`config.mk`:
```
export PLATFORM = ihp-sg13g2
export DESIGN_NAME = sram_array_ctrl_flat
export DESIGN_NICKNAME = d
export VERILOG_FILES = /design/src/rtl/sram_array_ctrl_if.sv /design/src/rtl/sram_array_ctrl.sv /design/src/flat_wrapper.sv
export SDC_FILE = /design/constraint.sdc
export NUM_CORES = 1
export LEC_CHECK = 0
export BUFFER_PORTS_ARGS = -buffer_cell sg13g2_buf_2
export CORE_ASPECT_RATIO = 0.7
export CORE_MARGIN = 35
export CORE_UTILIZATION = 40
export CTS_CLUSTER_DIAMETER = 40
export DETAILED_ROUTE_END_ITERATION = 8
export PLACE_DENSITY = 0.59
export SKIP_LAST_GASP = 1
export SYNTH_ARGS = -nofsm -noshare
export SYNTH_HDL_FRONTEND = slang
export SYNTH_SLANG_ARGS = --single-unit
```
`constraint.sdc`:
```
create_clock -name clk -period 1.55 [get_ports clk]
set_input_delay 0.155 -clock clk [delete_from_list [all_inputs] [get_ports clk]]
set_output_delay 0.155 -clock clk [all_outputs]
set_load 0.05 [all_outputs]
```
`src/rtl/sram_array_ctrl_if.sv`:
```
// Request/response bus and phase strobes between a master and sram_array_ctrl.
interface sram_array_ctrl_if #(
  parameter int DATA_W = 8,
  parameter int DEPTH  = 16,
  parameter int ADDR_W = $clog2(DEPTH)
);
  logic              req_valid;
  logic              req_ready;
  logic              req_we;
  logic [ADDR_W-1:0] req_addr;
  logic [DATA_W-1:0] req_wdata;
  logic [DATA_W-1:0] req_wmask;
  logic              rsp_valid;
  logic [DATA_W-1:0] rsp_rdata;
  logic              rsp_err;
  logic              precharge;
  logic [DEPTH-1:0]  wl;
  logic              sense_en;

  modport master (
    output req_valid, req_we, req_addr, req_wdata, req_wmask,
    input  req_ready, rsp_valid, rsp_rdata, rsp_err, precharge, wl, sense_en
  );

  modport slave (
    input  req_valid, req_we, req_addr, req_wdata, req_wmask,
    output req_ready, rsp_valid, rsp_rdata, rsp_err, precharge, wl, sense_en
  );
endinterface

```
`src/rtl/sram_array_ctrl.sv`:
```
// Behavioural SRAM array with a precharge / word-line / sense access sequencer,
// per-bit write mask and out-of-range detection.
module sram_array_ctrl #(
  parameter int DATA_W    = 8,
  parameter int DEPTH     = 16,
  parameter int ADDR_W    = $clog2(DEPTH),
  parameter int WL_CYCLES = 2
) (
  input  logic              clk,
  input  logic              rst_n,
  sram_array_ctrl_if.slave  bus
);

  localparam int              CNT_W   = (WL_CYCLES > 1) ? $clog2(WL_CYCLES) : 1;
  localparam logic [ADDR_W:0] DEPTH_C = (ADDR_W + 1)'(DEPTH);

  typedef enum logic [2:0] {S_IDLE, S_PRE, S_WL, S_SENSE, S_RESP} state_t;

  state_t            r_state;
  state_t            w_next;
  logic              r_we;
  logic [ADDR_W-1:0] r_addr;
  logic [DATA_W-1:0] r_wdata;
  logic [DATA_W-1:0] r_wmask;
  logic [CNT_W-1:0]  r_cnt;
  logic [DATA_W-1:0] r_mem [DEPTH];
  logic [DATA_W-1:0] r_rdata;
  logic              r_ready;
  logic              r_rsp_valid;
  logic              r_rsp_err;
  logic              r_precharge;
  logic              r_sense;
  logic [DEPTH-1:0]  r_wl;

  logic              w_in_range;
  logic              w_wl_last;
  logic              w_wr_en;
  logic [DEPTH-1:0]  w_wl_dec;
  logic [DATA_W-1:0] w_rd_word;

  assign w_in_range = {1'b0, r_addr} < DEPTH_C;
  assign w_wl_last  = (r_cnt == CNT_W'(WL_CYCLES - 1));
  assign w_wr_en    = (r_state == S_WL) && w_wl_last && r_we;

  // An out-of-range address matches no word, so it decodes to no word line and reads zero.
  always_comb begin
    w_wl_dec  = '0;
    w_rd_word = '0;
    for (int unsigned i = 0; i < DEPTH; i++) begin
      if (r_addr == ADDR_W'(i)) begin
        w_wl_dec[i] = 1'b1;
        w_rd_word   = r_mem[i];
      end
    end
  end

  always_comb begin
    w_next = r_state;
    unique case (r_state)
      S_IDLE:  if (bus.req_valid) w_next = S_PRE;
      S_PRE:   w_next = S_WL;
      S_WL:    if (w_wl_last) w_next = r_we ? S_RESP : S_SENSE;
      S_SENSE: w_next = S_RESP;
      S_RESP:  w_next = S_IDLE;
      default: w_next = S_IDLE;
    endcase
  end

  always_ff @(posedge clk or negedge rst_n) begin
    if (!rst_n) r_state <= S_IDLE;
    else        r_state <= w_next;
  end

  // Strobes are registered from the next state so every output is a flop with no decode glitches.
  always_ff @(posedge clk or negedge rst_n) begin
    if (!rst_n) begin
      r_we        <= 1'b0;
      r_addr      <= '0;
      r_wdata     <= '0;
      r_wmask     <= '0;
      r_cnt       <= '0;
      r_rdata     <= '0;
      r_ready     <= 1'b1;
      r_rsp_valid <= 1'b0;
      r_rsp_err   <= 1'b0;
      r_precharge <= 1'b0;
      r_sense     <= 1'b0;
      r_wl        <= '0;
    end else begin
      if (r_state == S_IDLE && bus.req_valid) begin
        r_we    <= bus.req_we;
        r_addr  <= bus.req_addr;
        r_wdata <= bus.req_wdata;
        r_wmask <= bus.req_wmask;
      end
      r_cnt <= (r_state == S_WL && !w_wl_last) ? r_cnt + 1'b1 : '0;
      if (r_state == S_SENSE) r_rdata <= w_rd_word;
      r_ready     <= (w_next == S_IDLE);
      r_precharge <= (w_next == S_PRE);
      r_sense     <= (w_next == S_SENSE);
      r_rsp_valid <= (w_next == S_RESP);
      r_rsp_err   <= (w_next == S_RESP) && !w_in_range;
      r_wl        <= (w_next == S_WL) ? w_wl_dec : '0;
    end
  end

  always_ff @(posedge clk or negedge rst_n) begin
    if (!rst_n) begin
      for (int unsigned i = 0; i < DEPTH; i++) r_mem[i] <= '0;
    end else if (w_wr_en) begin
      for (int unsigned i = 0; i < DEPTH; i++) begin
        if (r_addr == ADDR_W'(i)) r_mem[i] <= (r_mem[i] & ~r_wmask) | (r_wdata & r_wmask);
      end
    end
  end

  assign bus.req_ready = r_ready;
  assign bus.rsp_valid = r_rsp_valid;
  assign bus.rsp_rdata = r_rdata;
  assign bus.rsp_err   = r_rsp_err;
  assign bus.precharge = r_precharge;
  assign bus.sense_en  = r_sense;
  assign bus.wl        = r_wl;

endmodule

```
`src/flat_wrapper.sv`:
```
// flat-port wrapper written by rule: the top's interface ports become plain ports
module sram_array_ctrl_flat 
#(
  parameter int DATA_W    = 8,
  parameter int DEPTH     = 16,
  parameter int ADDR_W    = $clog2(DEPTH),
  parameter int WL_CYCLES = 2
)
  (clk, rst_n, bus_req_valid, bus_req_we, bus_req_addr, bus_req_wdata, bus_req_wmask, bus_req_ready, bus_rsp_valid, bus_rsp_rdata, bus_rsp_err, bus_precharge, bus_wl, bus_sense_en);
  sram_array_ctrl_if #(.DATA_W(DATA_W), .DEPTH(DEPTH), .ADDR_W(ADDR_W)) bus_i ();
  input  logic clk;
  input  logic rst_n;
  input wire logic [$bits(bus_i.req_valid)-1:0] bus_req_valid;
  input wire logic [$bits(bus_i.req_we)-1:0] bus_req_we;
  input wire logic [$bits(bus_i.req_addr)-1:0] bus_req_addr;
  input wire logic [$bits(bus_i.req_wdata)-1:0] bus_req_wdata;
  input wire logic [$bits(bus_i.req_wmask)-1:0] bus_req_wmask;
  output wire logic [$bits(bus_i.req_ready)-1:0] bus_req_ready;
  output wire logic [$bits(bus_i.rsp_valid)-1:0] bus_rsp_valid;
  output wire logic [$bits(bus_i.rsp_rdata)-1:0] bus_rsp_rdata;
  output wire logic [$bits(bus_i.rsp_err)-1:0] bus_rsp_err;
  output wire logic [$bits(bus_i.precharge)-1:0] bus_precharge;
  output wire logic [$bits(bus_i.wl)-1:0] bus_wl;
  output wire logic [$bits(bus_i.sense_en)-1:0] bus_sense_en;
  assign bus_i.req_valid = bus_req_valid;
  assign bus_i.req_we = bus_req_we;
  assign bus_i.req_addr = bus_req_addr;
  assign bus_i.req_wdata = bus_req_wdata;
  assign bus_i.req_wmask = bus_req_wmask;
  assign bus_req_ready = bus_i.req_ready;
  assign bus_rsp_valid = bus_i.rsp_valid;
  assign bus_rsp_rdata = bus_i.rsp_rdata;
  assign bus_rsp_err = bus_i.rsp_err;
  assign bus_precharge = bus_i.precharge;
  assign bus_wl = bus_i.wl;
  assign bus_sense_en = bus_i.sense_en;
  sram_array_ctrl #(.DATA_W(DATA_W), .DEPTH(DEPTH), .ADDR_W(ADDR_W), .WL_CYCLES(WL_CYCLES)) u_core (.clk(clk), .rst_n(rst_n), .bus(bus_i));
endmodule
```
==> results.md, run 1 <==
* # rows at 43
* CTS tree: done
* Peak VDD IR at roughly 21 mV
* Routed WL per cell at approximately 35 µm
* Synth Warn # at 1
* Vias per Instance at 6.30
* Max FO, Critical Path at 8
* RR Startpoint: u_core.bus.rsp_valid
* Gate Count Post-Synth at between 800 and 900
* Vias at 6535
* Post-DRT Antenna Nets at 0
* Data arrival, critical path at approximately 1700 ps
* Share of cells above drive strength 1 at roughly 14%
* # Taps at 0
* Vias in the first global route at roughly 7000
* Clk pin slew, worst setup/hold paths at roughly 30 ps
* Sequential share of power at 48.8%
* Syn Nets at a little over 800
* I/O pins at 53
* Distinct cells, synth at 29
* Die height at 236 µm
* Number of port buffers at between 50 and 60
* Outcome: complete, but fails checks
* GRT Residual Overflow at 0
* Multi-input logic area at about 6400 µm²
* Die area at roughly 73000 µm²
* # nets final at 1051
* Slew HR at between 80% and 90%
* Gr usage total at approximately 6.6%
* Setup tns final at 0 ps
* Area Overhead vs Synth at 20.1%
* Clock share of power at around 28%
* Max-slew violations at 0
* Dpl hpwl at around 28 mm
* Violated checks: max-fanout violations
* Gpl congestion at slightly below 0.5
* Fin area at 19000 µm²
* Final worst path period share at a little over 90%
* Final min period at between 1000 and 1500 ps
* Sequential area share after synthesis at between 50% and 60%
* FF/Latch Area at 8820 µm²
* # diodes at 0
* Syn Std Cell Area at 15800 µm²
* Slew @ Worst Pin at between 400 and 500 ps
* Clock Skew at between 10 and 15 ps
* Worst setup EP type: flip-flop
* Dpl cell area at ~17000 µm²
* Max-fanout violation count at 1
* Clk Latency, worst-skew pair at approximately 380 ps
* H-tree lvl count at 5
* Hold Crit Class: reg2reg
* Gate power share at 23.4%
* Fin. Hold Viols at 0
* TritonCTS Buffers at 49
* Clk Tree Root Cell: buf_8
* Critical path class: reg2reg
* Max Cap Viol at 0
* First-pass GRT wire length at approximately 54 mm
* Worst EP required at around 1800 ps
* Largest net degree at the start of global routing at 17
* Worst setup SP type: flip-flop
* Routed WL at 36.6 mm
* Switching part of the total power at between 20% and 30%
* Worst setup path startpoint: u_core.bus.rsp_valid
* Flops & latches, synth at 180
* Initial Utilization at roughly 40%
* FILL cells at about 2200
* CTS sink cnt at 180
* Power Density at 874 nW/µm²
* P_int at roughly 12 mW
* Clock Path Buffers at 3
* Initial antenna violation count at 0
* RSZ-0062 raised after global routing: no
* Syn_area_per_cell at ~20 µm²
* Most common cell after layout, fill and taps aside: dfrbpq_1
* Switch Pwr at 4.54 mW
* Achievable Freq at 696 MHz
* Final setup vio count at 0
* DR pass1 iterations at 4
* Drt first-iter violations at 222
* Die X at approximately 310 µm
* Most frequent cells in the layout: dfrbpq_1 (180), mux2_1 (169), nand2_1 (147)
* Static Leak at between 1000 and 1500 nW
* Core area at roughly 39000 µm²
* Post-route DRC violation count at 0
* Hold Startpoint: u_core.bus.rsp_rdata[3]
[timing repair]
item / CTS / global route
endpoints found under the hold margin: 23 / 0
endpoints found under the setup margin: 0 / 12
gates resized for setup: 0 / 2
setup buffers: 0 / 2
hold buffers: 23 / 0
[per-layer routing]
metal	wire length (µm)	up-vias	track usage, %
Metal1	-	3367	-
Metal5	102	-	0
Metal3	18600	106	12.3
Metal2	17100	3060	14.3
Metal4	779	2	0
[area by class of cell]
class | count | area share (%)
multi-input cells | 539 | 33.6
clock inverters | 12 | 0.344
clock buffers | 49 | 7.91
repair buffers | 240 | 11.3
inverters | 16 | 0.458
flip-flops and latches | 180 | 46.4
tie cells | 1 | 0.0382
[power by group through the flow]
| stage | combinational (mW) | sequential, mW | clock [mW] |
|---|---|---|---|
| 6_report | 3.89 | 8.11 | 4.63 |
| 5_1_grt | 4.21 | 8.20 | 4.88 |
| 4_1_cts | 3.88 | 8.12 | 4.65 |
| 3_5_place_dp | 3.83 | 8.17 | 0 |
| 3_3_place_gp | 3.84 | 8.17 | 0 |
| 2_1_floorplan | 2.34 | 8.09 | 0 |
[logic make-up after synthesis]
kind of cell / count (synthesis) / share of synthesized area [%]
mux: 169 / 19.4
simple gates: 303 / 16.4
compound gates: 67 / 4.49
other cells: 1 / 0.0458
flops: 180 / 55.7
buf+inv: 82 / 3.96
[critical path, stage by stage, from the launching register on]
cell	delay [ps]
dfrbpq_1	240
nor2_2	90
nand4_1	120
buf_4	130
buf_1	150
nor3_2	150
buf_1	200
nand2_1	100
mux2_1	150
[flip-flops by register name, summed over array words and instances, names as in the netlist]
signal and cells:
u_core.bus.precharge 1, u_core.bus.req_ready 1, u_core.bus.rsp_rdata 8, u_core.bus.rsp_valid 1, u_core.bus.sense_en 1, u_core.bus.wl 16
u_core.r_addr 4, u_core.r_cnt 1, u_core.r_mem 128, u_core.r_state 2, u_core.r_wdata 8, u_core.r_we 1
u_core.r_wmask 8
[final timing paths]
check / end / slack (ps) / cells past startpoint
hold / removal: u_core.bus.rsp_rdata[3] / 300 / 2
hold reg to reg: u_core.bus.rsp_rdata[3] / 300 / 2
min in group asynchronous: u_core.r_wdata[7] / 350 / 2
setup / recovery: u_core.r_mem[83] / 110 / 8
max in group asynchronous: u_core.r_mem[80] / 600 / 5
setup reg to reg: u_core.r_mem[83] / 110 / 8
[per-stage QoR]
stage,instances,power (mW),setup slack (ps),utilization (%),hold slack [ps]
3_3_place_gp,951,12.0,-7.08,44.1,298
3_5_place_dp,951,12.0,25.0,44.1,295
2_1_floorplan,802,10.4,209,-,251
4_1_cts,1035,16.7,16.5,49.1,295
6_report,1037,16.6,112,49.2,302
5_1_grt,1037,17.3,7.07,49.2,298
[synth_stat cells (all sizes together)]
library cell / number / area share, %
a21o: 4 / 0.32
o21ai: 19 / 1.1
and4: 2 / 0.18
a21oi: 11 / 0.63
a221oi: 8 / 0.73
nor2b: 16 / 0.92
nor4: 7 / 0.48
nand3: 30 / 1.7
and2: 7 / 0.40
nand4: 3 / 0.21
tielo: 1 / 0.046
a22oi: 25 / 1.7
and3: 6 / 0.48
nor3: 24 / 2.1
inv: 16 / 0.55
nor2: 38 / 1.8
nand3b: 5 / 0.40
or2: 1 / 0.057
dfrbpq: 180 / 56
nand2b: 14 / 0.80
mux2: 169 / 19
buf: 66 / 3.4
nand2: 150 / 6.9
Note: power is estimated with default switching activity, not from simulation.
==> inputs of run 2 (changes only) <==
CORE_UTILIZATION = 35   (was 40)
PLACE_DENSITY = 0.53   (was 0.59)
RECOVER_POWER = 25   (was not set)
SKIP_LAST_GASP = not set   (was 1)
==> run 2 against run 1 <==
Against the previous run:
- the flow still finishes with violations (max-fanout violations)
- combinational power is 2% higher
- clock-buffer cell count unchanged
- clock power about the same
- via count grew 0.15%
- global-route usage fell by 0.43 points
- largest power group unchanged
- highest routed layer unchanged
==> results.md, run 2 (same netlist as run 1, synthesis figures left out) <==
* Outcome: complete, but fails checks
* Violated checks: max-fanout violations
* Most common cell after layout, fill and taps aside: dfrbpq_1
* # diodes at 0 (unchanged)
* Util after Layout at 43.0% (-6.2 points)
* Max Cap Viol at 0 (unchanged)
* # Taps at 0 (unchanged)
* WL Metal4 at 652 µm (-16%)
* GRT Residual Overflow at 0 (unchanged)
* Initial antenna violation count at 0 (unchanged)
* Drt first-iter violations at 373 (+68%)
* Final worst path period share at 95.2% (+2.5 points)
* Post-route DRC violation count at 0 (unchanged)
* Final min period at 1480 ps (+38.1 ps)
* Dpl ws at 103 ps (+77.9 ps)
* Peak VDD IR at 32.2 mV (+56%)
* Max-fanout violation count at 1 (unchanged)
* Max-slew violations at 0 (unchanged)
* Reg2Reg Depth at 7 (-1)
* Share of cells above drive strength 1 at 13.6% (-0.44 points)
* Dpl hpwl at 29.0 mm (+5.2%)
* Vias at 6545 (+0.15%)
* Clk Latency, worst-skew pair at 380 ps (about the same)
* Worst setup margin at 74.3 ps (-38.1 ps)
* Crit path max-delay family: compound AO/OA/AOI/OAI gates
* Critical path class: reg2reg
* First-pass GRT wire length at 55.9 mm (+3.4%)
* Data arrival, critical path at 1720 ps (+30 ps)
* Worst setup EP type: flip-flop
* Gr usage total at 6.20% (-0.43 points)
* Gpl congestion at 0.490 (+1.2%)
* # nets final at 1055 (+0.38%)
* Die X at 324 µm (+5.3%)
* Slew HR at 84.0% (+2.4 points)
* Static Leak at 1680 nW (+25%)
* Fin. Hold Viols at 0 (unchanged)
* Setup tns final at 0 ps (unchanged)
* Die area at 80400 µm² (+10%)
* Slew @ Worst Pin at 402 ps (-60.0 ps)
* Worst EP required at 1800 ps (about the same)
* Flop-to-flop setup slack at 70 ps (-40 ps)
* RR Startpoint: u_core.r_addr[0]
* Vias in the first global route at 7142 (+0.72%)
* DR pass1 iterations at 4 (unchanged)
* Final setup vio count at 0 (unchanged)
* Routed WL per cell at 36.8 µm (+4.4%)
* Clock Path Buffers at 3 (unchanged)
* I/O pins at 53 (unchanged)
* Routed WL at 38.4 mm (+4.9%)
* RSZ-0062 raised after global routing: no
* CP max stage delay at 330 ps (+90 ps)
* Vias per Instance at 6.29 (-0.23%)
* Clk Tree Root Cell: buf_8
* Die height at 248 µm (+4.9%)
* Worst path bufs/invs at 2 (-1)
* Number of port buffers at 51 (unchanged)
* Clock Skew at 7.77 ps (-2.64 ps)
* # rows at 46 (+7.0%)
* CTS tree: done
* Clk pin slew, worst setup/hold paths at 30 ps (about the same)
* TritonCTS Buffers at 49 (unchanged)
* Worst setup SP type: flip-flop
* Initial Utilization at 35.9% (-5.1 points)
* Achievable Freq at 678 MHz (-2.6%)
* Metal3 routed WL at 19.9 mm (+6.9%)
* CTS sink cnt at 180 (unchanged)
* Power Density at 878 nW/µm² (+0.43%)
* H-tree lvl count at 5 (unchanged)
* Placed insts at 958 (+0.74%)
* FILL cells at 2650 (+21%)
* Overall power at 16.7 mW (+0.39%)
* Area Overhead vs Synth at 20.0% (about the same)
* Non-Filler Instances at 1041 (+0.39%)
* Hold Crit Class: in2async
* Most frequent cells in the layout: dfrbpq_1 (180), mux2_1 (169), buf_1 (149)
* RR Endpoint: u_core.bus.rsp_rdata[1]
* Post-DRT Antenna Nets at 0 (unchanged)
* Largest register FFs at 128 (unchanged)
* Largest net degree at the start of global routing at 17 (unchanged)
* CP max-delay cell: nor2b_1
* Wl on Metal2 at 17.8 mm (+4.0%)
* Post-CTS Setup Bufs at 0 (unchanged)
* Max FO, Critical Path at 8 (unchanged)
* Largest Register: u_core.r_mem
* Crit path cell chain: buf_1 -> buf_1 -> nor2b_1 -> a22oi_1 -> o21ai_1 -> o21ai_1 -> a22oi_1
* Core area at 44200 µm² (+14%)
[run 2: power breakdown]
part	switching [mW]	internal [mW]
Combinational	2.55	1.43
Sequential	0.478	7.57
Clock	1.57	3.09
[run 2: timing repair]
| item | CTS | global route |
|---|---|---|
| hold endpoints to repair | 22 | 0 |
| hold buffers | 22 | 0 |
| resized for setup | 0 | 1 |
| endpoints found under the setup margin | 0 | 5 |
[run 2: metal layers]
metal	GRT usage, %	vias up	share of wire (%)
Metal4	0.0419	4	1.7
Metal5	0	-	0.081
Metal2	13.0	3047	46
Metal3	11.8	125	52
Metal1	-	3369	-
[run 2: worst max path at each step]
stage	slack, ps	depth (start not counted)	to	start
final	70	7	u_core.bus.rsp_rdata[1]	u_core.r_addr[0]
after detailed placement	100	7	u_core.r_mem[93]	u_core.r_addr[1]
after global routing	10	7	u_core.bus.rsp_rdata[1]	u_core.r_addr[0]
after floorplan	210	8	u_core.r_mem[15]	u_core.bus.rsp_valid
after global placement	130	7	u_core.r_mem[91]	u_core.r_addr[1]
after CTS	80	7	u_core.r_mem[93]	u_core.r_addr[1]
[run 2: per-stage QoR]
step | instance area, µm² | hold WS (ps)
after CTS | 19000 | 99.1
after global placement | 17100 | 309
after floorplan | 15800 | 251
after detailed placement | 17100 | 306
after global routing | 19000 | 271
final | 19000 | 244
[run 2: final cells by class]
type | instances | area, µm² | share of cell area [%]
clock buffer | 49 | 1500 | 7.91
clock inverter | 12 | 65.3 | 0.344
inverter | 16 | 87.1 | 0.458
multi-input combinational | 539 | 6380 | 33.6
sequential | 180 | 8820 | 46.4
tie | 1 | 7.26 | 0.0382
timing repair buffer | 244 | 2140 | 11.2
